**src/rtl/disp_src_sel_if.sv**
```systemverilog
// Bus between the mode sources and the display-source selector.
// The master side drives sources, select, override and edit mask; the slave returns the display word and status.
interface disp_src_sel_if #(
    parameter int NCH  = 4,
    parameter int NDIG = 4,
    parameter int DW   = 4
);
    logic [NCH-1:0]          sel_onehot;
    logic [NCH*NDIG*DW-1:0]  src_data;
    logic                    ovr_en;
    logic [NDIG*DW-1:0]      ovr_data;
    logic [NDIG-1:0]         edit_mask;
    logic [NDIG*DW-1:0]      disp_out;
    logic [$clog2(NCH)-1:0]  cur_ch;
    logic                    blank_active;
    logic                    sel_err;

    modport master (
        output sel_onehot, src_data, ovr_en, ovr_data, edit_mask,
        input  disp_out, cur_ch, blank_active, sel_err
    );

    modport slave (
        input  sel_onehot, src_data, ovr_en, ovr_data, edit_mask,
        output disp_out, cur_ch, blank_active, sel_err
    );
endinterface

```
**src/rtl/disp_src_sel.sv**
```systemverilog
// Registered display-source selector: one-hot mode select with validation, blanking on channel change,
// per-digit edit blink, and a minigame override word that wins over everything else.
module disp_src_sel #(
    parameter int              NCH        = 4,
    parameter int              NDIG       = 4,
    parameter int              DW         = 4,
    parameter int              BLINK_DIV  = 25_000_000,
    parameter int              BLANK_CYC  = 4,
    parameter logic [DW-1:0]   BLANK_CODE = 4'hF
) (
    input  logic           clk,
    input  logic           rst,
    disp_src_sel_if.slave  bus
);
    localparam int CW        = $clog2(NCH);
    localparam int BW        = $clog2(BLANK_CYC + 2);
    localparam int KW        = $clog2(BLINK_DIV);
    localparam int BCNT_LOAD = (BLANK_CYC > 0) ? BLANK_CYC - 1 : 0;
    localparam int WW        = NDIG * DW;

    typedef enum logic [0:0] {
        SHOW,
        BLANK
    } state_t;

    state_t            state;
    state_t            state_next;
    logic [CW-1:0]     cur_ch;
    logic [CW-1:0]     cur_ch_next;
    logic [BW-1:0]     bcnt;
    logic [BW-1:0]     bcnt_next;

    logic [KW-1:0]     blink_cnt;
    logic [KW-1:0]     blink_cnt_next;
    logic              blink_phase;
    logic              phase_next;
    logic [NDIG-1:0]   prev_mask;
    logic              mask_rise;

    logic              sel_valid;
    logic [CW-1:0]     cand_idx;
    logic [CW-1:0]     cand;
    logic [WW-1:0]     src_word;
    logic [WW-1:0]     disp_next;
    logic [WW-1:0]     disp_q;
    logic              sel_err_q;

    // Anything other than exactly one select bit falls back to the current-time channel.
    always_comb begin
        sel_valid = (bus.sel_onehot != '0) &&
                    ((bus.sel_onehot & (bus.sel_onehot - {{(NCH-1){1'b0}}, 1'b1})) == '0);
        cand_idx = '0;
        for (int i = 0; i < NCH; i++) begin
            if (bus.sel_onehot[i]) begin
                cand_idx = CW'(i);
            end
        end
        cand = sel_valid ? cand_idx : '0;
    end

    always_comb begin
        state_next  = state;
        cur_ch_next = cur_ch;
        bcnt_next   = bcnt;
        case (state)
            SHOW: begin
                if (cand != cur_ch) begin
                    cur_ch_next = cand;
                    if (BLANK_CYC > 0) begin
                        state_next = BLANK;
                        bcnt_next  = BW'(BCNT_LOAD);
                    end
                end
            end
            BLANK: begin
                if (cand != cur_ch) begin
                    cur_ch_next = cand;
                    bcnt_next   = BW'(BCNT_LOAD);
                end else if (bcnt == '0) begin
                    state_next = SHOW;
                end else begin
                    bcnt_next = bcnt - BW'(1);
                end
            end
            default: begin
                state_next = SHOW;
            end
        endcase
    end

    // A fresh edit session restarts the blink so the edited digits show first.
    always_comb begin
        mask_rise      = (prev_mask == '0) && (bus.edit_mask != '0);
        blink_cnt_next = blink_cnt + KW'(1);
        phase_next     = blink_phase;
        if (mask_rise) begin
            blink_cnt_next = '0;
            phase_next     = 1'b1;
        end else if (blink_cnt == KW'(BLINK_DIV - 1)) begin
            blink_cnt_next = '0;
            phase_next     = ~blink_phase;
        end
    end

    always_comb begin
        src_word  = bus.src_data[int'(cur_ch_next) * WW +: WW];
        disp_next = src_word;
        if (bus.ovr_en) begin
            disp_next = bus.ovr_data;
        end else if (state_next == BLANK) begin
            disp_next = {NDIG{BLANK_CODE}};
        end else begin
            for (int d = 0; d < NDIG; d++) begin
                if (bus.edit_mask[d] && !phase_next) begin
                    disp_next[d*DW +: DW] = BLANK_CODE;
                end
            end
        end
    end

    always_ff @(posedge clk) begin
        if (rst) begin
            state       <= SHOW;
            cur_ch      <= '0;
            bcnt        <= '0;
            blink_cnt   <= '0;
            blink_phase <= 1'b1;
            prev_mask   <= '0;
            disp_q      <= {NDIG{BLANK_CODE}};
            sel_err_q   <= 1'b0;
        end else begin
            state       <= state_next;
            cur_ch      <= cur_ch_next;
            bcnt        <= bcnt_next;
            blink_cnt   <= blink_cnt_next;
            blink_phase <= phase_next;
            prev_mask   <= bus.edit_mask;
            disp_q      <= disp_next;
            sel_err_q   <= !sel_valid;
        end
    end

    assign bus.disp_out     = disp_q;
    assign bus.cur_ch       = cur_ch;
    assign bus.blank_active = (state == BLANK);
    assign bus.sel_err      = sel_err_q;
endmodule

```
**src/flat_wrapper.sv**
```systemverilog
// flat-port wrapper written by rule: the top's interface ports become plain ports
module disp_src_sel_flat 
#(
    parameter int              NCH        = 4,
    parameter int              NDIG       = 4,
    parameter int              DW         = 4,
    parameter int              BLINK_DIV  = 25_000_000,
    parameter int              BLANK_CYC  = 4,
    parameter logic [DW-1:0]   BLANK_CODE = 4'hF
)
  (clk, rst, bus_sel_onehot, bus_src_data, bus_ovr_en, bus_ovr_data, bus_edit_mask, bus_disp_out, bus_cur_ch, bus_blank_active, bus_sel_err);
  disp_src_sel_if #(.NCH(NCH), .NDIG(NDIG), .DW(DW)) bus_i ();
  input  logic clk;
  input  logic rst;
  input wire logic [$bits(bus_i.sel_onehot)-1:0] bus_sel_onehot;
  input wire logic [$bits(bus_i.src_data)-1:0] bus_src_data;
  input wire logic [$bits(bus_i.ovr_en)-1:0] bus_ovr_en;
  input wire logic [$bits(bus_i.ovr_data)-1:0] bus_ovr_data;
  input wire logic [$bits(bus_i.edit_mask)-1:0] bus_edit_mask;
  output wire logic [$bits(bus_i.disp_out)-1:0] bus_disp_out;
  output wire logic [$bits(bus_i.cur_ch)-1:0] bus_cur_ch;
  output wire logic [$bits(bus_i.blank_active)-1:0] bus_blank_active;
  output wire logic [$bits(bus_i.sel_err)-1:0] bus_sel_err;
  assign bus_i.sel_onehot = bus_sel_onehot;
  assign bus_i.src_data = bus_src_data;
  assign bus_i.ovr_en = bus_ovr_en;
  assign bus_i.ovr_data = bus_ovr_data;
  assign bus_i.edit_mask = bus_edit_mask;
  assign bus_disp_out = bus_i.disp_out;
  assign bus_cur_ch = bus_i.cur_ch;
  assign bus_blank_active = bus_i.blank_active;
  assign bus_sel_err = bus_i.sel_err;
  disp_src_sel #(.NCH(NCH), .NDIG(NDIG), .DW(DW), .BLINK_DIV(BLINK_DIV), .BLANK_CYC(BLANK_CYC), .BLANK_CODE(BLANK_CODE)) u_core (.clk(clk), .rst(rst), .bus(bus_i));
endmodule
```
**config.mk**
```make
export PLATFORM = asap7
export DESIGN_NAME = disp_src_sel_flat
export DESIGN_NICKNAME = d
export VERILOG_FILES = /design/src/rtl/disp_src_sel_if.sv /design/src/rtl/disp_src_sel.sv /design/src/flat_wrapper.sv
export SDC_FILE = /design/constraint.sdc
export NUM_CORES = 1
export LEC_CHECK = 0
export BUFFER_PORTS_ARGS = -buffer_cell BUFx2_ASAP7_75t_R
export CORE_ASPECT_RATIO = 1.4
export CORE_MARGIN = 1
export CORE_UTILIZATION = 44
export CORNER = TC
export DETAILED_ROUTE_END_ITERATION = 10
export GPL_TIMING_DRIVEN = 0
export PLACE_DENSITY = 0.74
export SKIP_CTS_REPAIR_TIMING = 1
export SKIP_LAST_GASP = 1
export SYNTH_ARGS = -nofsm -noshare
export SYNTH_HDL_FRONTEND = slang
export SYNTH_SLANG_ARGS = --single-unit
export TNS_END_PERCENT = 10
```
**constraint.sdc**
```tcl
# times in ps, capacitances in fF
create_clock -name clk -period 340 [get_ports clk]
set_input_delay 102 -clock clk [delete_from_list [all_inputs] [get_ports clk]]
set_output_delay 102 -clock clk [all_outputs]
set_load 1 [all_outputs]
```
Word level (Yosys, flattened, before mapping)

Index checks and enable logic that the tools add are counted.

Mux-type cells: 21
Divide/modulo/power cells: 0
Bitwise gates (word level): 3
Reduce and logical (&&, ||, !) cells: 15
Multipliers: 0
Equal/unequal tests: 4
Add/sub/neg operators: 3
Magnitude comparators: 0
Shift operators: 1

Operators with widths:

| operator                                                                | number |
|---|---|
| 64-bit by 7-bit variable part select with 16-bit output                 | 1 |
| 16-bit 2-to-1 mux                                                       | 2 |
| 25-bit by 1-bit adder with 25-bit output, second input constant         | 1 |
| 25-bit equality test, second input constant                             | 1 |
| 4-bit 2-to-1 mux                                                        | 4 |
| 3-bit 2-to-1 mux                                                        | 3 |
| 4-bit zero test                                                         | 2 |
| 2-bit 2-to-1 mux                                                        | 4 |
| 4-bit nonzero test                                                      | 2 |
| 1-bit logical AND                                                       | 6 |
| 1-bit 2-to-1 mux                                                        | 6 |
| 3-bit case mux with 2 select lines                                      | 1 |
| 4-bit bitwise AND                                                       | 1 |
| 4-bit by 1-bit subtractor with 4-bit output, second input constant      | 1 |
| 3-bit zero test                                                         | 1 |
| 3-bit inequality test, second input constant                            | 1 |
| 3-bit OR reduction                                                      | 1 |
| 3-bit by 1-bit subtractor with 3-bit output, second input constant      | 1 |
| 1-bit zero test                                                         | 2 |
| 2-bit by 1-bit inequality test with 1-bit output, second input constant | 1 |
| 2-bit inequality test                                                   | 1 |
| 1-bit NOT                                                               | 2 |
| 1-bit case mux with 2 select lines                                      | 1 |
| 2-bit AND reduction                                                     | 1 |

Memories kept: 0
Flip-flop bits (word level): 53
ROM bits: 0
Word-level logic and storage cells: 55
Latch bits: 0
RAM bits: 0
Output and inout bits: 20
Input port bits: 91

Logic depth before layout (Yosys ltp)

Gate-level depths: netlist of run 1.

Word-level depth: 11
Gate-level depth with buffers: 8
Mapped depth without buffers: 6

Least setup slack after synthesis of run 1

OpenSTA, ideal clock, no wires.

Path kind: register to register
From: register u_core.blink_cnt[0]
To: register u_core.blink_cnt[22]
Clock period less this slack: 346.8 ps
Stages on the path, launching flop included: 8
Data required time: 325.0 ps
Library setup time: 15.0 ps
Arrival: 331.9 ps
Setup slack: -6.8 ps
Cell sequence: DFFHQNx1 OR5x1 OR3x1 BUFx3 OR4x1 OR4x1 XOR2x2 AND2x4

Cells in the longest elaborated chain, start to end: 2

Ends and longest elaborated chain:

| item                                                                             | line                | RTL |
|---|---|---|
| start: declaration                                                               | disp_src_sel.sv:33  | `logic [KW-1:0] blink_cnt;` |
| start signal: assignment                                                         | disp_src_sel.sv:135 | `blink_cnt <= blink_cnt_next;` |
| branches (longest 2 deep; another with 25-bit by 1-bit adder with 25-bit output) | -                   |  |

Several ways; the timed one is not identified.
A chain may end at the register's enable or synchronous reset.

Final worst setup path of run 1

From: register u_core.blink_cnt[3]
To: register u_core.blink_cnt[22]

Same word-level chain as after synthesis.

==> results of run 1 <==
[layer usage]
| layer | global-route usage (%) | vias up |
|---|---|---|
| M3 | 16.0 | 186 |
| M2 | 13.2 | 1626 |
| M4 | 4.83 | 70 |
| M7 | 0 | - |
| M1 | - | 1430 |
| M5 | 4.22 | 0 |
| M6 | 0 | 0 |
[power by group]
| part | leakage [nW] | total [mW] | internal (mW) | switching, mW |
|---|---|---|---|---|
| clock | 1.17 | 0.106 | 0.0464 | 0.0593 |
| sequential | 11.7 | 0.196 | 0.193 | 0.00363 |
| combinational | 35.5 | 0.0954 | 0.0585 | 0.0368 |
[cell families (layout without fill, tap and decap cells)]
group	after synthesis	after routing	synth area share, %
buffers and inverters	48	170	6.11
and+or+nand+nor	175	175	37.2
DFF	53	53	36.2
AOI/OAI and AO/OA	68	68	17.8
xor gates and xnor gates	7	7	2.63
[sequential cells by signal (all words and copies together) (netlist names)]
register,cells
u_core.bus.sel_err,1
u_core.bus.cur_ch,2
u_core.bus.blank_active,1
u_core.blink_cnt,25
u_core.blink_phase,1
u_core.bcnt,3
u_core.bus.disp_out,16
u_core.prev_mask,4
[per-stage QoR]
stage          utilization, %  std cells  power [mW]
2_1_floorplan               -        351       0.269
3_3_place_gp             56.4        541       0.298
3_5_place_dp             56.4        541       0.299
4_1_cts                  57.4        549       0.398
5_1_grt                  58.2        557       0.409
6_report                 58.2        557       0.397
[cell usage after synthesis, drive strengths merged]
cell type	n	area, sq um
XNOR2	4	0.642
AO21	23	2.01
NAND2	23	2.01
AND4	1	0.102
OA211	2	0.233
OAI21	2	0.233
BUF	17	1.25
AO31	1	0.233
DFFHQN	53	15.5
INV	31	1.36
AND2	62	5.48
AOI211	1	0.175
NOR2	1	0.0875
XOR2	3	0.481
NAND3	2	0.321
OR2	10	0.875
NOR3	2	0.321
OR5	3	0.350
OR3	36	3.15
OR4	9	0.919
AND3	26	2.27
OA21	22	2.25
OA22	17	2.48
[cell usage in the layout (no fill, tap or decap)]
| cell type | n |
|---|---|
| OA22x2 | 17 |
| BUFx3 | 8 |
| INVx5 | 1 |
| NOR3x1 | 2 |
| OR2x2 | 10 |
| OR4x1 | 9 |
| BUFx6f | 1 |
| OAI21x1 | 2 |
| INVx1 | 31 |
| BUFx10 | 1 |
| OR3x1 | 36 |
| BUFx4 | 5 |
| AOI211x1 | 1 |
| BUFx4f | 1 |
| OA21x2 | 22 |
| AO21x1 | 23 |
| AND2x2 | 61 |
| AO31x2 | 1 |
| AND4x1 | 1 |
| AND3x1 | 26 |
| XOR2x2 | 3 |
| DFFHQNx1 | 53 |
| XNOR2x2 | 4 |
| NOR2x1 | 1 |
| OR5x1 | 3 |
| NAND2x1 | 23 |
| OA211x2 | 2 |
| BUFx2 | 122 |
| AND2x4 | 1 |
| NAND3x1 | 2 |
[path summary, 6_finish.rpt]
kind / endpoint
min reg2reg: u_core.blink_cnt[14]
max reg2reg: u_core.blink_cnt[22]
max: u_core.blink_cnt[22]
min: u_core.bus.disp_out[4]
[layout make-up]
| type | instances | area (sq um) |
|---|---|---|
| clock buffer | 7 | 0.831 |
| multi-input combinational | 250 | 24.6 |
| inverter | 31 | 1.36 |
| fill | 539 | 39.1 |
| tap | 84 | 2.45 |
| timing repair buffer | 114 | 8.43 |
| sequential | 53 | 15.5 |
| clock inverter | 1 | 0.102 |
| buffer | 17 | 1.31 |
==> flow_summary.json, run 1 <==
{
  "clock_latency_ps": 59,
  "fin_hold_ws_ps": 61.6,
  "topRoutingLayerUsed": "M5",
  "finalSetupViolCount": 0,
  "crit_arrival_ps": 385,
  "cp-start-kind": "register",
  "wl_m3_um": 418,
  "ys_seq_area_share_pct": 36.2,
  "worst-setup-path-type": "reg -> reg",
  "cp_max_fo": 6,
  "die-area_sq_um": 141,
  "synth.distinct_cells": 25,
  "antenna_cells": 0,
  "syn-num-nets": 442,
  "die_x_um": 10.3,
  "r2r_start": "u_core.blink_cnt[3]",
  "design_area_sq_um": 54.6,
  "skew_ps": 4.30,
  "final_layout_size_suffix_gt1_share_pct": 55.0,
  "status": "finished, final reports clean",
  "clock_path_buffers": 2,
  "path_clk_slew_ps": 30,
  "dr_total_vias": 3312,
  "drtIter0Drc": 21,
  "drc": 0,
  "rsz0062_at_grt": "no",
  "relSlewSlack_pct": 79.3,
  "grt_usage_pct": 7.79,
  "slowest_delay_ps": 62,
  "hpwlAfterDp_um": 752,
  "synthToLayoutAreaGrowth_pct": 27.8,
  "power.density_nw_per_um2": 7280,
  "startpoint": "u_core.blink_cnt[3]",
  "worst_r2r_path_depth": 7,
  "routed_wl_um": 886,
  "dieHeight_um": 13.7,
  "wl_per_cell_um": 1.59,
  "htree_levels": 2,
  "hold_viol_final": 0,
  "min_path_type": "in -> reg",
  "grt_max_degree": 17,
  "cts_made_buffers": 5,
  "worst_slack_ps": 5.90,
  "port_buffers": 106,
  "finalSetupTns_ps": 0,
  "fin_nets": 563,
  "cellLeakagePower_nw": 48.4,
  "cp_common_cell": "OR4x1",
  "cp.buffers_inverters": 1,
  "place_congestion": 0.570,
  "avgSynthCellArea_sq_um": 0.122,
  "crit_chain": "OR5x1 > OR3x1 > BUFx6f > OR4x1 > OR4x1 > XOR2x2 > AND2x4",
  "ios": 111,
  "hold_depth": 2,
  "initial_core_util_pct": 45.6,
  "rows": 42,
  "dp_slack_ps": -21.8,
  "cts.sinks": 53,
  "cts_tree": "built",
  "required_ps": 391,
  "hold_start": "bus_ovr_data[4]",
  "grt_overflow": 0,
  "syn-cell-area_sq_um": 42.7,
  "firstDrtPassIters": 4,
  "max_cap_violations": 0,
  "max_slew.worst_pin.slew_ps": 66.3,
  "slew_viol_final": 0,
  "core_area_sq_um": 93.7,
  "grt_first_pass_wirelength_um": 1420,
  "netlist_instances": 351,
  "period_share_pct": 98.3,
  "slowest_stage": "DFFHQNx1",
  "fin_crit_ps": 334,
  "cp.depth": 7,
  "cpLargestDelayFamily": "simple AND/OR/NAND/NOR gates",
  "endpoint_kind": "register",
  "placed_area_sq_um": 52.9,
  "first_global_vias": 3432,
  "root_buffer": "BUFx4",
  "ys_warn_count": 1,
  "irDropWorstVdd_mv": 2.54,
  "fmax_mhz": 2990,
  "ant_nets": 0,
  "wl_m2_um": 285,
  "wl_m4_um": 108,
  "vias_per_cell": 5.95,
  "reg2reg_slack_ps": 6,
  "ys_seq_elements": 53
}
No activity file was read; power rests on OpenSTA's default activity.
==> run 2, diff against run 1 <==
MAX_ROUTING_LAYER = M5   (was not set)
==> run 2 against run 1 <==
Routed wire length down 0.34%; first-iteration DRC count increased by 81%; clock-buffer cell count unchanged; cell area is the same; clock power about the same; utilization is the same; via count about the same; largest power group unchanged; highest routed layer unchanged.
==> flow_summary.json, run 2 (synthesis gave the netlist of run 1 again) <==
{
  "finalSetupViolCount": 0,
  "clock_latency_ps": 59,
  "fin_crit_ps": 334,
  "design_area_sq_um": 54.6,
  "initial_core_util_pct": 45.6,
  "cp-start-kind": "register",
  "final_common_cell": "BUFx2",
  "crit_chain": "OR5x1 > OR3x1 > BUFx6f > OR4x1 > OR4x1 > XOR2x2 > AND2x4",
  "drtIter0Drc": 38,
  "endpoint_kind": "register",
  "wl_per_cell_um": 1.59,
  "dieHeight_um": 13.7,
  "slowest_delay_ps": 62,
  "fmax_mhz": 2990,
  "irDropWorstVdd_mv": 2.54,
  "cp_max_fo": 6,
  "routed_wl_um": 883,
  "slew_viol_final": 0,
  "placed_area_sq_um": 52.9,
  "fin_nets": 563,
  "max_cap_violations": 0,
  "firstDrtPassIters": 3,
  "wl_m4_um": 89,
  "die-area_sq_um": 141,
  "hold_viol_final": 0,
  "max_slew.worst_pin.slew_ps": 66.1,
  "drc": 0,
  "antenna_cells": 0,
  "first_global_vias": 3435,
  "worst-setup-path-type": "reg -> reg",
  "period_share_pct": 98.2,
  "skew_ps": 4.07,
  "hpwlAfterDp_um": 752,
  "path_clk_slew_ps": 30,
  "grt_overflow": 0,
  "core_area_sq_um": 93.7,
  "wl_m3_um": 415,
  "crit_arrival_ps": 385,
  "rows": 42,
  "relSlewSlack_pct": 79.3,
  "port_buffers": 106,
  "grt_first_pass_wirelength_um": 1420,
  "htree_levels": 2,
  "cp_common_cell": "OR4x1",
  "final_layout_size_suffix_gt1_share_pct": 55.0,
  "dp_slack_ps": -21.9,
  "slowest_stage": "DFFHQNx1",
  "die_x_um": 10.3,
  "status": "finished, final reports clean",
  "finalSetupTns_ps": 0,
  "cellLeakagePower_nw": 48.4,
  "final_cell_mix": "BUFx2 (122), AND2x2 (61), DFFHQNx1 (53), OR3x1 (36), INVx1 (31)",
  "min_path_type": "in -> reg",
  "cts_made_buffers": 5,
  "cts.sinks": 53,
  "clock_path_buffers": 2,
  "grt_max_degree": 17,
  "cts_tree": "built",
  "place_congestion": 0.623,
  "vias_per_cell": 5.95,
  "ios": 111,
  "largest_register_ff_count": 25,
  "ant_nets": 0,
  "reg2reg_slack_ps": 6,
  "synthToLayoutAreaGrowth_pct": 27.8,
  "grt_usage_pct": 10.1,
  "worst_slack_ps": 6.07,
  "dr_total_vias": 3314,
  "power.density_nw_per_um2": 7280,
  "fill_cells": 539,
  "cp.buffers_inverters": 1,
  "rsz0062_at_grt": "no",
  "required_ps": 392,
  "wl_m2_um": 304,
  "largest_register": "u_core.blink_cnt",
  "root_buffer": "BUFx4",
  "cpLargestDelayFamily": "simple AND/OR/NAND/NOR gates"
}
==> run 2: layout make-up <==
cell class	instances	area [sq um]	area share [%]
Clock buffer	7	0.831	1.52
Tap cell	84	2.45	4.49
Buffer	17	1.31	2.41
Inverter	31	1.36	2.49
Sequential cell	53	15.5	28.3
Timing Repair Buffer	114	8.43	15.4
Clock inverter	1	0.102	0.187
Multi-Input combinational cell	250	24.6	45.1
==> run 2: final timing paths <==
path | startpoint | end | cells past startpoint
max reg2reg | u_core.blink_cnt[3] | u_core.blink_cnt[22] | 7
max | u_core.blink_cnt[3] | u_core.blink_cnt[22] | 7
min reg2reg | u_core.blink_cnt[14] | u_core.blink_cnt[14] | 2
min | bus_edit_mask[2] | u_core.prev_mask[2] | 2
==> run 2: power breakdown <==
group	internal, mW	switching [mW]	total (mW)
Combinational	0.0585	0.0369	0.0954
Sequential	0.193	0.00362	0.196
Clock	0.0464	0.0594	0.106
==> run 2: worst reg2reg max path, stage by stage (launching register included) <==
cell and delay [ps]:
DFFHQNx1 62, OR5x1 58, OR3x1 35, BUFx6f 21, OR4x1 45, OR4x1 50, XOR2x2 38, AND2x4 18
==> run 2: metal layers <==
metal | up-vias | GRT usage (%) | share of wire (%)
M6 | 0 | - | 0
M1 | 1430 | - | -
M3 | 179 | 16.1 | 47
M4 | 68 | 4.10 | 10
M5 | 0 | 4.16 | 8.4
M2 | 1637 | 13.8 | 34
M7 | - | - | 0
==> run 2: per-stage QoR <==
step                total power, mW  hold slack (ps)  util [%]  instances
CTS                           0.398             60.5      57.4        549
floorplan                     0.269             63.4         -        351
global placement              0.298             65.3      56.4        541
finish                        0.397             61.9      58.2        557
detailed placement            0.299             66.1      56.4        541
global route                  0.409             58.7      58.2        557
==> run 3, diff against run 2 <==
CORE_UTILIZATION = 47   (was 44)
PLACE_DENSITY = 0.78   (was 0.74)
==> run 3 against run 2 <==
The flow now finishes with violations (setup timing); utilization is 3.2 points higher; fmax shrank 3.4%; highest routed layer unchanged; cell area fell by 0.45%; die area fell by 5.3%; final cell count fell by 0.54%; first-iteration DRC count decreased by 2.6%; power down 1.9%.
==> flow_summary.json, run 3 (synthesis gave the netlist of run 1 again) <==
{
  "violations": "setup timing",
  "cp-start-kind": "register",
  "dr_total_vias": 3245,
  "grt_overflow": 0,
  "dieHeight_um": 13.3,
  "skew_ps": 4.11,
  "rows": 41,
  "antenna_cells": 0,
  "place_inst": 539,
  "largest_register_ff_count": 25,
  "root_buffer": "BUFx4",
  "initial_core_util_pct": 48.3,
  "final_common_cell": "BUFx2",
  "clock_latency_ps": 60,
  "wl_m3_um": 421,
  "cp.depth": 7,
  "wl_m4_um": 100,
  "hold_depth": 2,
  "min_path_type": "in -> reg",
  "routed_wl_um": 868,
  "cts_made_buffers": 5,
  "crit_chain": "OR5x1 > OR3x1 > BUFx6f > OR4x1 > OR4x1 > XOR2x2 > AND2x4",
  "worst_slack_ps": -5.84,
  "port_buffers": 106,
  "slowest_delay_ps": 65,
  "grt_first_pass_wirelength_um": 1390,
  "grt_max_degree": 19,
  "drc": 0,
  "finalSetupViolCount": 1,
  "vias_per_cell": 5.86,
  "final_layout_size_suffix_gt1_share_pct": 54.9,
  "required_ps": 389,
  "worst_r2r_path_depth": 7,
  "fmax_mhz": 2890,
  "largest_register": "u_core.blink_cnt",
  "die_x_um": 10.1,
  "grt_usage_pct": 10.5,
  "relSlewSlack_pct": 80.6,
  "max_slew.worst_pin.slew_ps": 62.2,
  "ant_nets": 0,
  "max_cap_violations": 0,
  "dp_slack_ps": -23.7,
  "hold_viol_final": 0,
  "slowest_stage": "DFFHQNx1",
  "core_area_sq_um": 88.5,
  "cellLeakagePower_nw": 47.9,
  "die-area_sq_um": 133,
  "rsz0062_at_grt": "yes",
  "irDropWorstVdd_mv": 2.35,
  "slew_viol_final": 0,
  "synthToLayoutAreaGrowth_pct": 27.2,
  "power.density_nw_per_um2": 7170,
  "status": "finished, violations left",
  "wl_m2_um": 284,
  "fin_crit_ps": 346,
  "final_util_pct": 61.4,
  "cts_tree": "built",
  "final_cells": 554,
  "place_congestion": 0.635,
  "htree_levels": 2,
  "period_share_pct": 102,
  "cpLargestDelayFamily": "simple AND/OR/NAND/NOR gates",
  "wl_per_cell_um": 1.57,
  "cts.sinks": 53,
  "firstDrtPassIters": 4,
  "first_global_vias": 3292,
  "fin_hold_ws_ps": 59.7,
  "clock_path_buffers": 2,
  "worst-setup-path-type": "reg -> reg",
  "drtIter0Drc": 37,
  "ios": 111,
  "cp_max_fo": 7,
  "fin_nets": 562,
  "endpoint_kind": "register",
  "path_clk_slew_ps": 31,
  "cp_common_cell": "OR4x1",
  "cp.buffers_inverters": 1,
  "final_cell_mix": "BUFx2 (122), AND2x2 (61), DFFHQNx1 (53), OR3x1 (36), INVx1 (31)",
  "hpwlAfterDp_um": 743,
  "crit_arrival_ps": 395
}
run 3: cell types whose count changed in the layout (fill, tap and decap cells not counted):
cell	change
INVx6	+1
INVx5	+1
BUFx3	-1
BUFx4f	-1
BUFx10	-1
run 3: per-layer routing:
| metal | part of all wire (%) | vias to the layer above | GRT usage, % |
|---|---|---|---|
| M7 | 0 | - | - |
| M4 | 12 | 57 | 5.08 |
| M3 | 49 | 177 | 16.5 |
| M2 | 33 | 1583 | 14.0 |
| M6 | 0 | 0 | - |
| M5 | 7.0 | 0 | 3.96 |
| M1 | - | 1428 | - |
run 3: stage by stage:
stage	TNS [ps]	area (sq um)	power, mW
after floorplan	-17.3	42.7	0.269
after global placement	-291	52.8	0.298
after detailed placement	-316	52.8	0.299
after CTS	-40.9	53.6	0.390
after global routing	-14.1	54.3	0.402
final	-5.84	54.3	0.390
run 3: final cells by class:
class	count	area, sq um
plain buffers	17	1.31
clock buffers	5	0.510
clock inverters	3	0.321
fillers	509	34.2
inverters	31	1.36
multi-input cells	250	24.6
flip-flops and latches	53	15.5
well taps	82	2.39
repair buffers	113	8.34
run 3: worst register-to-register path: stages, from the launching register on:
cell and delay (ps):
DFFHQNx1 65, OR5x1 58, OR3x1 35, BUFx6f 21
OR4x1 48, OR4x1 51, XOR2x2 39, AND2x4 18
run 3: worst paths after layout:
| check | startpoint | end | slack [ps] |
|---|---|---|---|
| worst min-delay path | bus_edit_mask[0] | u_core.prev_mask[0] | 60 |
| worst max-delay path | u_core.blink_cnt[2] | u_core.blink_cnt[22] | -6 |
| worst max register to register | u_core.blink_cnt[2] | u_core.blink_cnt[22] | -6 |
| worst min register to register | u_core.blink_cnt[14] | u_core.blink_cnt[14] | 66 |
run 3: where the power goes:
group | leakage (nW) | switching [mW] | total [mW] | internal, mW
Sequential | 11.7 | 0.00378 | 0.196 | 0.193
Clock | 1.01 | 0.0646 | 0.0975 | 0.0329
Combinational | 35.2 | 0.0367 | 0.0959 | 0.0592
